`src/rtl/cpu_types_pkg.sv`:
```
// Shared CPU-wide types, plus the arbiter FSM state and operation encodings.
package cpu_types_pkg;

   localparam int WORD_W = 32;

   typedef logic [WORD_W-1:0] word_t;

   typedef enum logic [1:0] {
      IDLE = 2'd0,
      IACC = 2'd1,
      DACC = 2'd2,
      RESP = 2'd3
   } arb_state_t;

   typedef enum logic [1:0] {
      IRD = 2'd0,
      DRD = 2'd1,
      DWR = 2'd2
   } arb_op_t;

endpackage

```
`src/rtl/mem_arbiter.sv`:
```
// Shares one single-ported RAM between instruction fetch and data access.
// Requests are serialised, RAM controls held until ram_ready, hits pulse for one cycle.
module mem_arbiter
   import cpu_types_pkg::*;
#(
   parameter int CNT_W = 32
)
(
   input  logic             CLK,
   input  logic             nRST,
   input  logic             halt,
   input  logic             iREN,
   input  word_t            iaddr,
   output word_t            iload,
   output logic             ihit,
   input  logic             dREN,
   input  logic             dWEN,
   input  word_t            daddr,
   input  word_t            dstore,
   output word_t            dload,
   output logic             dhit,
   output logic             ramREN,
   output logic             ramWEN,
   output word_t            ramaddr,
   output word_t            ramstore,
   input  word_t            ramload,
   input  logic             ram_ready,
   output logic [CNT_W-1:0] icount,
   output logic [CNT_W-1:0] dcount
);

   arb_state_t       state_q, state_d;
   arb_op_t          op_q, op_d;
   logic             last_d_q, last_d_d;
   word_t            addr_q, addr_d;
   word_t            store_q, store_d;
   word_t            load_q, load_d;
   logic [CNT_W-1:0] icount_q, icount_d;
   logic [CNT_W-1:0] dcount_q, dcount_d;

   logic i_pend;
   logic d_pend;
   logic grant_d;

   assign i_pend  = iREN & ~halt;
   assign d_pend  = dREN | dWEN;
   // On contention data wins unless it was the previous grant.
   assign grant_d = d_pend & (~i_pend | ~last_d_q);

   always_ff @(posedge CLK or negedge nRST) begin
      if (!nRST) begin
         state_q  <= IDLE;
         op_q     <= IRD;
         last_d_q <= 1'b0;
         addr_q   <= '0;
         store_q  <= '0;
         load_q   <= '0;
         icount_q <= '0;
         dcount_q <= '0;
      end else begin
         state_q  <= state_d;
         op_q     <= op_d;
         last_d_q <= last_d_d;
         addr_q   <= addr_d;
         store_q  <= store_d;
         load_q   <= load_d;
         icount_q <= icount_d;
         dcount_q <= dcount_d;
      end
   end

   always_comb begin
      state_d  = state_q;
      op_d     = op_q;
      last_d_d = last_d_q;
      addr_d   = addr_q;
      store_d  = store_q;
      load_d   = load_q;
      icount_d = icount_q;
      dcount_d = dcount_q;
      case (state_q)
         IDLE: begin
            if (grant_d) begin
               state_d  = DACC;
               last_d_d = 1'b1;
               addr_d   = daddr;
               store_d  = dstore;
               op_d     = dWEN ? DWR : DRD;
            end else if (i_pend) begin
               state_d  = IACC;
               last_d_d = 1'b0;
               addr_d   = iaddr;
               store_d  = dstore;
               op_d     = IRD;
            end
         end
         IACC, DACC: begin
            if (ram_ready) begin
               state_d = RESP;
               load_d  = ramload;
               if (op_q == IRD) begin
                  icount_d = icount_q + CNT_W'(1);
               end else begin
                  dcount_d = dcount_q + CNT_W'(1);
               end
            end
         end
         RESP: begin
            // Always return to IDLE so a stale held request is never re-sampled here.
            state_d = IDLE;
         end
         default: begin
            state_d = IDLE;
         end
      endcase
   end

   always_comb begin
      ramREN   = 1'b0;
      ramWEN   = 1'b0;
      ihit     = 1'b0;
      dhit     = 1'b0;
      ramaddr  = addr_q;
      ramstore = store_q;
      iload    = load_q;
      dload    = load_q;
      icount   = icount_q;
      dcount   = dcount_q;
      case (state_q)
         IACC, DACC: begin
            ramREN = (op_q != DWR);
            ramWEN = (op_q == DWR);
         end
         RESP: begin
            ihit = (op_q == IRD);
            dhit = (op_q != IRD);
         end
         default: begin
         end
      endcase
   end

endmodule

```
`config.mk`:
```
export PLATFORM = ihp-sg13g2
export DESIGN_NAME = mem_arbiter
export DESIGN_NICKNAME = d
export VERILOG_FILES = /design/src/rtl/cpu_types_pkg.sv /design/src/rtl/mem_arbiter.sv
export SDC_FILE = /design/constraint.sdc
export NUM_CORES = 1
export LEC_CHECK = 0
export ABC_AREA = 1
export CAP_MARGIN = 20
export CORE_MARGIN = 35
export CORE_UTILIZATION = 66
export DETAILED_ROUTE_END_ITERATION = 10
export DONT_BUFFER_PORTS = 1
export GPL_TIMING_DRIVEN = 0
export PLACE_DENSITY = 0.92
export SLEW_MARGIN = 20
export SYNTH_ARGS = -nofsm -noshare
export SYNTH_HDL_FRONTEND = slang
export SYNTH_SLANG_ARGS = --single-unit
```
`constraint.sdc`:
```
create_clock -name CLK -period 5.13 [get_ports CLK]
set_clock_uncertainty 0.1 [all_clocks]
set_input_delay 1.026 -clock CLK [delete_from_list [all_inputs] [get_ports CLK]]
set_output_delay 1.026 -clock CLK [all_outputs]
set_load 0.03 [all_outputs]
```
==> key figures, run 1 <==
Clock network
  – Worst-path clk slew: 0.03 ns
  – H-tree depth: 5
  – Clk buf depth: 3
  – CTS Hold Buffers Added: 0
  – Total CTS buffers: 49
  – Post-CTS setup buffers: 0
  – CTS tree: done
  – Post_cts resized: 0
  – Clock root cell: buf_8
  – Number of clock sinks: 165
  – Clk Latency, worst-skew pair: 0.37 ns

Layout
  – Diode count: 0
  – Share of layout cells above drive strength 1: 0.111
  – Nets: 843
  – P&R area growth vs syn: 13.0%
  – Most common cell after layout, fill and taps aside: dfrbpq_1
  – Commonest cells after routing, fill and taps aside: 165 x dfrbpq_1, 73 x buf_1, 72 x inv_1, 64 x mux2_1, 60 x nand2_1

Flow run
  – Max_cap viols: 0

STA
  – Setup TNS: 0 ns
  – RSZ-0062 raised after global routing: no
  – Final setup fails: 0
  – Slew headroom: 0.769
  – Final slew viol count: 0
  – Final period utilization: 0.557
  – Worst setup slack after layout: around 2.3 ns
  – Hold Vio Cnt, Final: 0
  – Min Tclk post-route: 2.86 ns
  – Least-Margin Pin Slew: between 0.5 and 0.6 ns
  – Max-fanout violation count: 1
  – Highest Clock Rate: 0.350 GHz

Synth
  – Netlist Area Pre-Place: approximately 13000 µm²
  – Seq/Total Area, Yosys: 0.626
  – YS warnings: 1
  – Synthesized net count: 772
  – Synth Area per Inst: 20.3 µm²
  – Distinct cells, synth: 26
  – Seq cells post-synth: 165
  – Post-synthesis cell count: 637

Routing
  – Final ANT Viol Nets: 0
  – Vias post-DR: 5171
  – Post-DR vias/cell: just over 7
  – Avg WL per Cell: 49.2 µm
  – DRT Pass-1 Iters: 4
  – Starting DRT DRC Count: 504
  – WL Metal2: 17100 µm
  – Final WL: 35000 µm
  – Metal3 WL: 16200 µm
  – Metal4 wirelength from detailed routing: 1530 µm
  – Residual DRC count: 0

Power
  – Leak pwr: 409 nW
  – Pwr/cell area: 355 nW/µm²
  – Peak VDD IR: 3670 µV

Die
  – Total core area: ~19000 µm²
  – Cell Rows: 36
  – Chip Height: 210 µm
  – Initial Util: 0.680
  – Die width: 210 µm
  – Die Footprint: 44100 µm²
  – I/O pin cnt: 331
  – Tap cell count: 0

Critical path
  – Reg2reg start: dcount[0]
  – Crit path required time: 5.26 ns
  – Startpoint types: input pin
  – Worst EP arrival: 2.99 ns
  – Crit end category: register
  – Delay-heaviest family, CP: simple AND/OR/NAND/NOR gates
  – CP Cell Sequence: nand2_1 -> buf_4 -> nor2_2 -> inv_4 -> nor3_2 -> nand2_2 -> nor3_2 -> nand2_2 -> nor3_2 -> nand2_1 -> nor3_2 -> and2_1 -> nand3_1 -> a22oi_1
  – Most frequent CP cell: nor3_2
  – Worst Setup Path Type: in -> reg
  – Reg2Reg Depth: 15
  – Critical path's largest stage delay: 0.23 ns
  – Crit path max fanout: 7
  – R2R Setup Slk: 2.43 ns
  – Crit path buffers/inverters: 2
  – R2r endpoint: dcount[22]
  – Slowest CP cell: nor3_2

Run status
  – Status: finished with violations
  – Failing checks: max-fanout violations

Min path
  – Worst hold-check path type: reg -> reg
  – Hold Crit Start: state_q[1]
  – Hold Crit Endpoint: state_q[1]
  – Hold depth: 2

GRT
  – Grt total ovfl: 0
  – Initial antenna violation count: 0
  – Tot GR Track Use: 0.101
  – Largest net degree at the start of global routing: 166
  – First-pass GRT wire length: 48300 µm
  – Vias in the first global route: 5067

Place
  – Place WS: a little over 2 ns
  – Buffers on Ports: 0
  – HPWL Detailed: between 20000 and 30000 µm
  – Final estimated routing congestion in global placement: ~0.66
through the flow:
step | hold WS [ns] | power, W | std cells | area, µm² | util
finish | 0.212 | 0.00518 | 711 | 14600 | 0.768
global route | 0.224 | 0.00534 | 711 | 14600 | 0.768
detailed placement | 0.201 | 0.00383 | 656 | 13100 | 0.687
CTS | 0.211 | 0.00520 | 710 | 14600 | 0.768
global placement | 0.197 | 0.00375 | 637 | 12900 | 0.680
floorplan | 0.177 | 0.00349 | 637 | 12900 | -
registers in the layout, indices dropped and copies added, names as in the netlist:
signal / cells
dcount: 32
dload: 32
icount: 32
ramaddr: 32
ramstore: 32
op_q: 2
state_q: 2
last_d_q: 1
synthesized netlist by cell type:
master | n | area (µm²)
mux2_1 | 64 | 1160
a22oi_1 | 34 | 369
xnor2_1 | 32 | 464
inv_1 | 67 | 365
buf_4 | 1 | 14.5
a21oi_1 | 44 | 399
inv_2 | 1 | 7.26
nor4_1 | 3 | 32.7
nand2b_1 | 2 | 18.1
nand3_1 | 13 | 118
nor3_1 | 5 | 45.4
nor2_2 | 6 | 65.3
o21ai_1 | 4 | 36.3
nor3_2 | 6 | 98.0
nor2_1 | 22 | 160
nor2b_2 | 5 | 63.5
buf_1 | 53 | 385
nand2_1 | 60 | 435
a21o_1 | 1 | 12.7
dfrbpq_1 | 165 | 8080
xor2_1 | 19 | 276
and2_1 | 2 | 18.1
nand4_1 | 10 | 109
inv_4 | 1 | 10.9
nor2b_1 | 7 | 63.5
nand2_2 | 10 | 109
cell families (layout without fill, tap and decap cells):
| family | after synthesis | count (layout) | synth area share |
|---|---|---|---|
| DFF | 165 | 165 | 0.626 |
| and+or+nand+nor | 151 | 151 | 0.103 |
| buffers and inverters | 123 | 197 | 0.0605 |
| AOI/OAI and AO/OA | 83 | 83 | 0.0632 |
| muxes | 64 | 64 | 0.0899 |
| xor gates and xnor gates | 51 | 51 | 0.0573 |
worst min-delay path, stage by stage (launching register included):
cell,delay (ns)
dfrbpq_1,0.19
inv_1,0.04
a22oi_1,0.05
worst max-delay path by stage:
stage	startpoint	end	slack [ns]	cells after the start
2_1_floorplan	ram_ready	icount[31]	2.31	21
3_3_place_gp	ram_ready	icount[31]	2.11	21
3_5_place_dp	ram_ready	dcount[30]	2.03	13
4_1_cts	ram_ready	dcount[30]	2.28	13
5_1_grt	ram_ready	dcount[30]	2.11	13
6_report	ram_ready	dcount[22]	2.27	14
report_power, final:
| group | internal, W | switching (W) |
|---|---|---|
| Combinational | 0.000356 | 0.000485 |
| Clock | 0.000927 | 0.000423 |
| Sequential | 0.00232 | 0.000668 |
| Total | 0.00360 | 0.00158 |
cell type report:
cell class | instances | area (µm²)
Timing Repair Buffer | 20 | 145
Multi-Input combinational cell | 349 | 4060
Clock inverter | 5 | 27.2
Clock buffer | 49 | 1500
Fill cell | 639 | 4410
Buffer | 54 | 399
Inverter | 69 | 383
Sequential cell | 165 | 8080
layer usage:
metal | share of wire | GRT usage | vias up
Metal5 | 0.0019 | 0 | -
Metal4 | 0.044 | 0.00223 | 13
Metal3 | 0.46 | 0.165 | 220
Metal2 | 0.49 | 0.245 | 2583
Metal1 | - | - | 2355
No activity file was read; power rests on OpenSTA's default activity.
==> run 2, diff against run 1 <==
Settings changed: ABC_AREA 1 to 0, CORE_UTILIZATION 66 to 62, PLACE_DENSITY 0.92 to 0.87.
Clock period 5.13 ns to 2.9 ns, I/O delays scaled along.
==> run 2 against run 1 <==
Net effect: the flow still finishes with violations (max-fanout violations); via count is 8.3% lower; final cell count fell by 4.6%; first-iteration DRC count down 42%; total power rose by 82%; sequential cell count did not move; worst setup slack got worse by 1.3 ns; utilization decreased by 5.6 points; sequential share of layout area decreased by 4.1 points; worst hold slack worse by 0.013 ns; design area increased by 8.1%; critical path type is now reg -> out.
==> key figures, run 2 <==
GRT
  – Initial antenna violation count: 0 (unchanged)
  – Vias in the first global route: 5027 (-0.79%)
  – Metal2 usage: 0.195 (-0.0506)
  – Tot GR Track Use: 0.0911 (-0.0101)
  – Grt Metal4 use: 0 (-0.00223)
  – Most Crowded Layer GR: Metal2
  – Largest net degree at the start of global routing: 166 (unchanged)
  – Grt total ovfl: 0 (unchanged)
  – GR Layer Usage Metal3: 0.171 (+0.00594)
  – First-pass GRT wire length: 47200 µm (-2.2%)

Die
  – I/O pin cnt: 331 (unchanged)
  – Die Footprint: 48700 µm² (+11%)
  – Chip Height: 221 µm (+5.1%)
  – Initial Util: 0.636 (-0.0440)
  – Total core area: 22100 µm² (+17%)
  – Cell Rows: 39 (+8.3%)
  – Tap cell count: 0 (unchanged)
  – Die width: 221 µm (+5.1%)

Clock network
  – CTS Hold Buffers Added: 0 (unchanged)
  – CTS tree: done
  – Number of clock sinks: 165 (unchanged)
  – Post_cts resized: 0 (unchanged)
  – H-tree depth: 5 (unchanged)
  – Clk buf depth: 3 (unchanged)
  – Post-CTS setup buffers: 0 (unchanged)
  – Total CTS buffers: 49 (unchanged)
  – Clk Latency, worst-skew pair: 0.37 ns (about the same)
  – Clock root cell: buf_8
  – Worst-path clk slew: 0.02 ns (about the same)

Power
  – Design Power: 0.00943 W (+82%)
  – Sequential share of power: 0.570 (-0.007)
  – Pwr/cell area: 598 nW/µm² (+68%)
  – Net Switching: 0.00277 W (+76%)
  – Leak pwr: 539 nW (+32%)
  – Clock power share: 0.250 (-0.011)
  – Logic pwr share: 0.179 (+0.017)
  – Peak VDD IR: 19200 µV (+420%)
  – Switching share of power: 0.293 (-0.0107)
  – Power Internal: 0.00666 W (+85%)

Layout
  – Share of layout cells above drive strength 1: 0.164 (+0.0526)
  – Diode count: 0 (unchanged)
  – Nets: 810 (-3.9%)
  – Commonest cells after routing, fill and taps aside: 165 x dfrbpq_1, 128 x mux2_1, 67 x buf_1, 45 x xor2_1, 39 x buf_8
  – P&R area growth vs syn: 12.1%
  – Most common cell after layout, fill and taps aside: dfrbpq_1
  – Design area: 15800 µm² (+8.1%)
  – Non-filler instance count after layout: 678 (-4.6%)

Routing
  – Vias post-DR: 4740 (-8.3%)
  – Final ANT Viol Nets: 0 (unchanged)
  – Post-DR vias/cell: 6.99 (-3.9%)
  – DRT Pass-1 Iters: 4 (unchanged)
  – Starting DRT DRC Count: 291 (-42%)
  – Final WL: 34800 µm (-0.38%)
  – Avg WL per Cell: 51.4 µm (+4.5%)
  – Residual DRC count: 0 (unchanged)

Min path
  – Worst hold-check path type: in -> reg

Synth
  – Seq/Total Area, Yosys: 0.574 (-0.0516)
  – Yosys top cell by area: dfrbpq_1
  – Netlist Area Pre-Place: 14100 µm² (+9.0%)
  – Synthesized net count: 736 (-4.7%)
  – Synth Area per Inst: 23.4 µm² (+16%)
  – Top-count cell post-synth: dfrbpq_1
  – Commonest cells post-synth: 165 x dfrbpq_1, 128 x mux2_1, 45 x xor2_1
  – Top cells by area, synth: dfrbpq_1 57%, mux2_1 16%, nor4_2 4.8%
  – YS warnings: 1 (unchanged)
  – Distinct cells, synth: 28 (+7.7%)
  – Synth top area share: 0.574 (-0.0516)
  – Post-synthesis cell count: 601 (-5.7%)
  – Ys flop type: dfrbpq_1
  – Seq cells post-synth: 165 (unchanged)

STA
  – RSZ-0062 raised after global routing: no
  – Min Tclk post-route: 1.94 ns
  – Least-Margin Pin Slew: 0.557 ns (-0.0219 ns)
  – Max-fanout violation count: 1 (unchanged)
  – Final period utilization: 0.670
  – Slew headroom: 0.778 (+0.00872)
  – Final slew viol count: 0 (unchanged)
  – Setup TNS: 0 ns (unchanged)
  – Final setup fails: 0 (unchanged)
  – Highest Clock Rate: 0.514 GHz
  – Hold Vio Cnt, Final: 0 (unchanged)

Place
  – Buffers on Ports: 0 (unchanged)
  – Final estimated routing congestion in global placement: 0.671 (+1.6%)
  – Cell Area, Placed: 14200 µm² (+9.0%)
  – # placed instances: 623 (-5.0%)
  – HPWL Detailed: 28100 µm (+0.95%)

Critical path
  – CP Cell Sequence: buf_16 -> xnor2_1 -> nor3_1
  – Delay-heaviest family, CP: simple AND/OR/NAND/NOR gates
  – Crit path required time: 2.22 ns (-3.04 ns)
  – Worst EP arrival: 1.26 ns (-1.73 ns)
  – Crit end category: output pin
  – Crit path buffers/inverters: 1 (-1)
  – Crit path max fanout: 8 (+1)
  – Worst Setup Path Type: reg -> out
  – Slowest CP cell: nor3_1
  – Startpoint types: register
  – Critical path's largest stage delay: 0.47 ns (+0.24 ns)

Run status
  – Status: finished with violations
  – Failing checks: max-fanout violations

Flow run
  – Max_cap viols: 0 (unchanged)
[run 2: changes by cell type after synthesis, sizes merged, moves of 26 or more]
cell	change
xor2	+26
nand2	-47
a22oi	-33
nor4	+32
a21oi	-42
mux2	+64
inv	-53
[run 2: routing by layer]
metal   wire length [µm]  vias up
Metal1                 -     2348
Metal4               361        0
Metal3             18500       65
Metal5                 0        -
Metal2             16000     2327
[run 2: area by class of cell]
class                           instances  area (µm²)
Timing Repair Buffer                   23         167
Multi-Input combinational cell        346        5110
Sequential cell                       165        8080
Fill cell                             825        6370
Clock buffer                           49        1500
Buffer                                 74         800
Inverter                               16        87.1
Clock inverter                          5        27.2
[run 2: per-stage QoR]
stage | util | worst slack [ns] | hold slack (ns)
floorplan | - | 1.33 | 0.177
finish | 0.712 | 0.956 | 0.199
detailed placement | 0.643 | 0.814 | 0.202
global route | 0.712 | 0.881 | 0.181
CTS | 0.712 | 0.916 | 0.185
global placement | 0.636 | 1.13 | 0.197
[run 2: logic make-up after synthesis]
| family | Yosys count | share of synthesized area |
|---|---|---|
| buffers and inverters | 90 | 0.0630 |
| multiplexers | 128 | 0.165 |
| XOR/XNOR | 66 | 0.0680 |
| AND/OR/NAND/NOR | 146 | 0.126 |
| flip-flops | 165 | 0.574 |
| AO/OA/AOI/OAI | 6 | 0.00399 |
[run 2: final timing paths]
path,to,start,slack [ns],depth (start not counted)
setup / recovery,ramWEN,state_q[1],0.96,3
setup reg to reg,ramstore[5],state_q[1],1.08,9
max in group asynchronous,icount[12],nRST,2.35,0
hold / removal,op_q[0],dWEN,0.20,1
hold reg to reg,last_d_q,last_d_q,0.20,2
min in group asynchronous,ramstore[14],nRST,0.23,0
[run 2: power groups by stage]
stage	Combinational, W	Sequential (W)	Clock (W)
floorplan	0.00140	0.00511	0
global placement	0.00159	0.00541	0
detailed placement	0.00170	0.00542	0
CTS	0.00170	0.00542	0.00238
global route	0.00180	0.00547	0.00249
finish	0.00169	0.00538	0.00236
==> run 3, diff against run 2 <==
Settings changed: ABC_AREA 0 to 1, CORE_UTILIZATION 62 to 61, PLACE_DENSITY 0.87 to 0.86.
Clock period 2.9 ns to 1.8 ns, I/O delays scaled along.
==> run 3 against run 2 <==
Net effect: the flow finishes with violations (max-fanout violations, negative setup slack); routed wire length grew 18%; combinational power up 57%; critical path depth increased by 12; worst setup slack worse by 1.5 ns; global-route usage is 2.0 points higher; first-iteration DRC count rose by 81%; highest routed layer is now Metal5.
==> key figures, run 3 (same netlist as run 1, synthesis figures left out) <==
Run status
  – Status: finished with violations
  – Failing checks: max-fanout violations, negative setup slack

Clock network
  – Worst-path clk slew: 0.03 ns (about the same)
  – CTS tree: done
  – Clk buf depth: 3 (unchanged)
  – Clk Latency, worst-skew pair: 0.37 ns (about the same)
  – Number of clock sinks: 165 (unchanged)
  – Clock root cell: buf_8
  – H-tree depth: 5 (unchanged)
  – Total CTS buffers: 49 (unchanged)

Power
  – Power Internal: 0.0104 W (+56%)
  – Switching share of power: 0.314 (+0.0203)
  – Pwr/cell area: 943 nW/µm² (+58%)
  – Net Switching: 0.00476 W (+72%)
  – Peak VDD IR: 13100 µV (-32%)
  – Sequential share of power: 0.567 (-0.003)
  – Clock power share: 0.258 (+0.008)
  – Leak pwr: 430 nW (-20%)
  – Logic pwr share: 0.175 (-0.004)

Routing
  – Avg WL per Cell: 48.6 µm (-5.4%)
  – Starting DRT DRC Count: 528 (+81%)
  – Final ANT Viol Nets: 0 (unchanged)
  – Final WL: 41000 µm (+18%)
  – Vias post-DR: 5891 (+24%)
  – Residual DRC count: 0 (unchanged)
  – Post-DR vias/cell: 6.98 (-0.16%)
  – DRT Pass-1 Iters: 5 (+1)

STA
  – Min Tclk post-route: 2.30 ns
  – Worst setup slack after layout: -0.495 ns (-1.45 ns)
  – Slew headroom: 0.763 (-0.0148)
  – Final slew viol count: 0 (unchanged)
  – Hold slack final: 0.0124 ns (-0.187 ns)
  – RSZ-0062 raised after global routing: yes
  – Least-Margin Pin Slew: 0.594 ns (+0.0371 ns)
  – Final period utilization: 1.28
  – Max-fanout violation count: 1 (unchanged)
  – Final setup fails: 34 (+34)
  – Highest Clock Rate: 0.436 GHz
  – Setup TNS: -11.56 ns (-11.56 ns)
  – Hold Vio Cnt, Final: 0 (unchanged)

Layout
  – Diode count: 0 (unchanged)
  – Reg area: 8100 µm² (+0.20%)
  – Most common cell after layout, fill and taps aside: buf_1
  – Commonest cells after routing, fill and taps aside: 159 x buf_1, 156 x dfrbpq_1, 71 x inv_1, 64 x mux2_1, 51 x nand2_1
  – Multi-input logic area: 4190 µm² (-18%)
  – Fillcell total: 624 (-24%)
  – Nets: 975 (+20%)
  – P&R area growth vs syn: 24.5%
  – Share of layout cells above drive strength 1: 0.167 (+0.00334)

Die
  – Tap cell count: 0 (unchanged)
  – Die width: 216 µm (-2.3%)
  – Die Footprint: 46500 µm² (-4.6%)
  – Cell Rows: 37 (-5.1%)
  – Total core area: 20300 µm² (-8.2%)
  – Initial Util: 0.635 (about the same)
  – Chip Height: 216 µm (-2.3%)
  – I/O pin cnt: 331 (unchanged)

Critical path
  – Crit end category: register
  – Startpoint types: register
  – Crit path required time: 1.94 ns (-0.28 ns)
  – Worst Setup Path Type: reg -> reg
  – Worst EP arrival: 2.44 ns (+1.18 ns)
  – Crit path max fanout: 3 (-5)

GRT
  – Tot GR Track Use: 0.111 (+0.0203)
  – Grt total ovfl: 0 (unchanged)
  – Vias in the first global route: 5946 (+18%)
  – Largest net degree at the start of global routing: 166 (unchanged)
  – First-pass GRT wire length: 54900 µm (+16%)
  – Initial antenna violation count: 0 (unchanged)

Min path
  – Worst hold-check path type: in -> reg

Place
  – Buffers on Ports: 0 (unchanged)
  – HPWL Detailed: 27100 µm (-3.4%)
  – Final estimated routing congestion in global placement: 0.676 (+0.70%)

Flow run
  – Max_cap viols: 0 (unchanged)
-- run 3: cell count changes in the layout (fill, tap and decap cells not counted), moves of 11 or more --
cell / delta
nand2_1: +28
nor4_2: -31
a22oi_1: +33
xor2_1: -26
a21oi_1: +38
nand2_2: +19
nor3_1: -13
xnor2_1: +11
buf_1: +92
inv_1: +50
dlygate4sd3_1: +27
nor2_2: +19
mux2_1: -64
-- run 3: power by group through the flow --
stage                     Clock, W  Sequential [W]  Combinational, W
final                      0.00391         0.00860           0.00266
after global routing       0.00406         0.00870           0.00285
after CTS                  0.00388         0.00857           0.00253
after detailed placement         0         0.00857           0.00236
after global placement           0         0.00855           0.00218
after floorplan                  0         0.00810           0.00187
-- run 3: worst paths after layout --
kind | startpoint | to | slack (ns) | cells past startpoint
worst min-delay path | daddr[25] | ramaddr[25] | 0.01 | 2
worst max register to register | icount[2] | icount[30] | -0.50 | 15
max in group asynchronous | nRST | ramstore[8] | 1.44 | 0
min in group asynchronous | nRST | icount[16] | 0.02 | 0
worst min register to register | last_d_q | last_d_q | 0.22 | 2
worst max-delay path | icount[2] | icount[30] | -0.50 | 15
-- run 3: layout make-up --
| class | count | share of cell area |
|---|---|---|
| Clock inverter | 5 | 0.00169 |
| Multi-Input combinational cell | 349 | 0.261 |
| Inverter | 69 | 0.0239 |
| Clock buffer | 50 | 0.0940 |
| Sequential cell | 165 | 0.504 |
| Buffer | 53 | 0.0239 |
| Timing Repair Buffer | 153 | 0.0924 |
-- run 3: metal layers --
metal	vias to the layer above	GRT usage	wire (µm)	share of wire
Metal5	-	0	28	0.00068
Metal4	8	0.0108	2380	0.058
Metal3	328	0.172	18200	0.44
Metal2	2936	0.275	20400	0.50
Metal1	2619	-	-	-
-- run 3: through the flow --
stage          instances  power, W  worst slack (ns)   util  instance area [µm²]
3_3_place_gp         637    0.0107            -0.576  0.637                13000
3_5_place_dp         656    0.0109            -0.648  0.644                13100
6_report             844    0.0152            -0.495  0.791                16100
5_1_grt              844    0.0156            -0.675  0.791                16100
4_1_cts              886    0.0150            -0.387  0.792                16100
2_1_floorplan        637   0.00998            -0.347      -                13000
-- run 3: timing repair --
item / 4_1_cts / 5_1_grt
resized for setup: 14 / 43
hold endpoints to repair: 18 / 9
setup buffers: 158 / 45
hold buffers: 18 / 9
setup endpoints to repair: 35 / 47
pin swaps: 20 / 22
-- run 3: worst max-delay path, cell delays in order (launching register included) --
cell and delay [ns]:
dfrbpq_2 0.26, nand2_2 0.09, nor2_2 0.10, nand4_1 0.19, nor3_2 0.11, nand4_1 0.13, nor3_2 0.09, nand4_1 0.18
nor3_2 0.13, nand4_1 0.19, nor3_2 0.12, nand4_1 0.12, buf_4 0.12, buf_1 0.07, nor3_2 0.07, xnor2_1 0.10
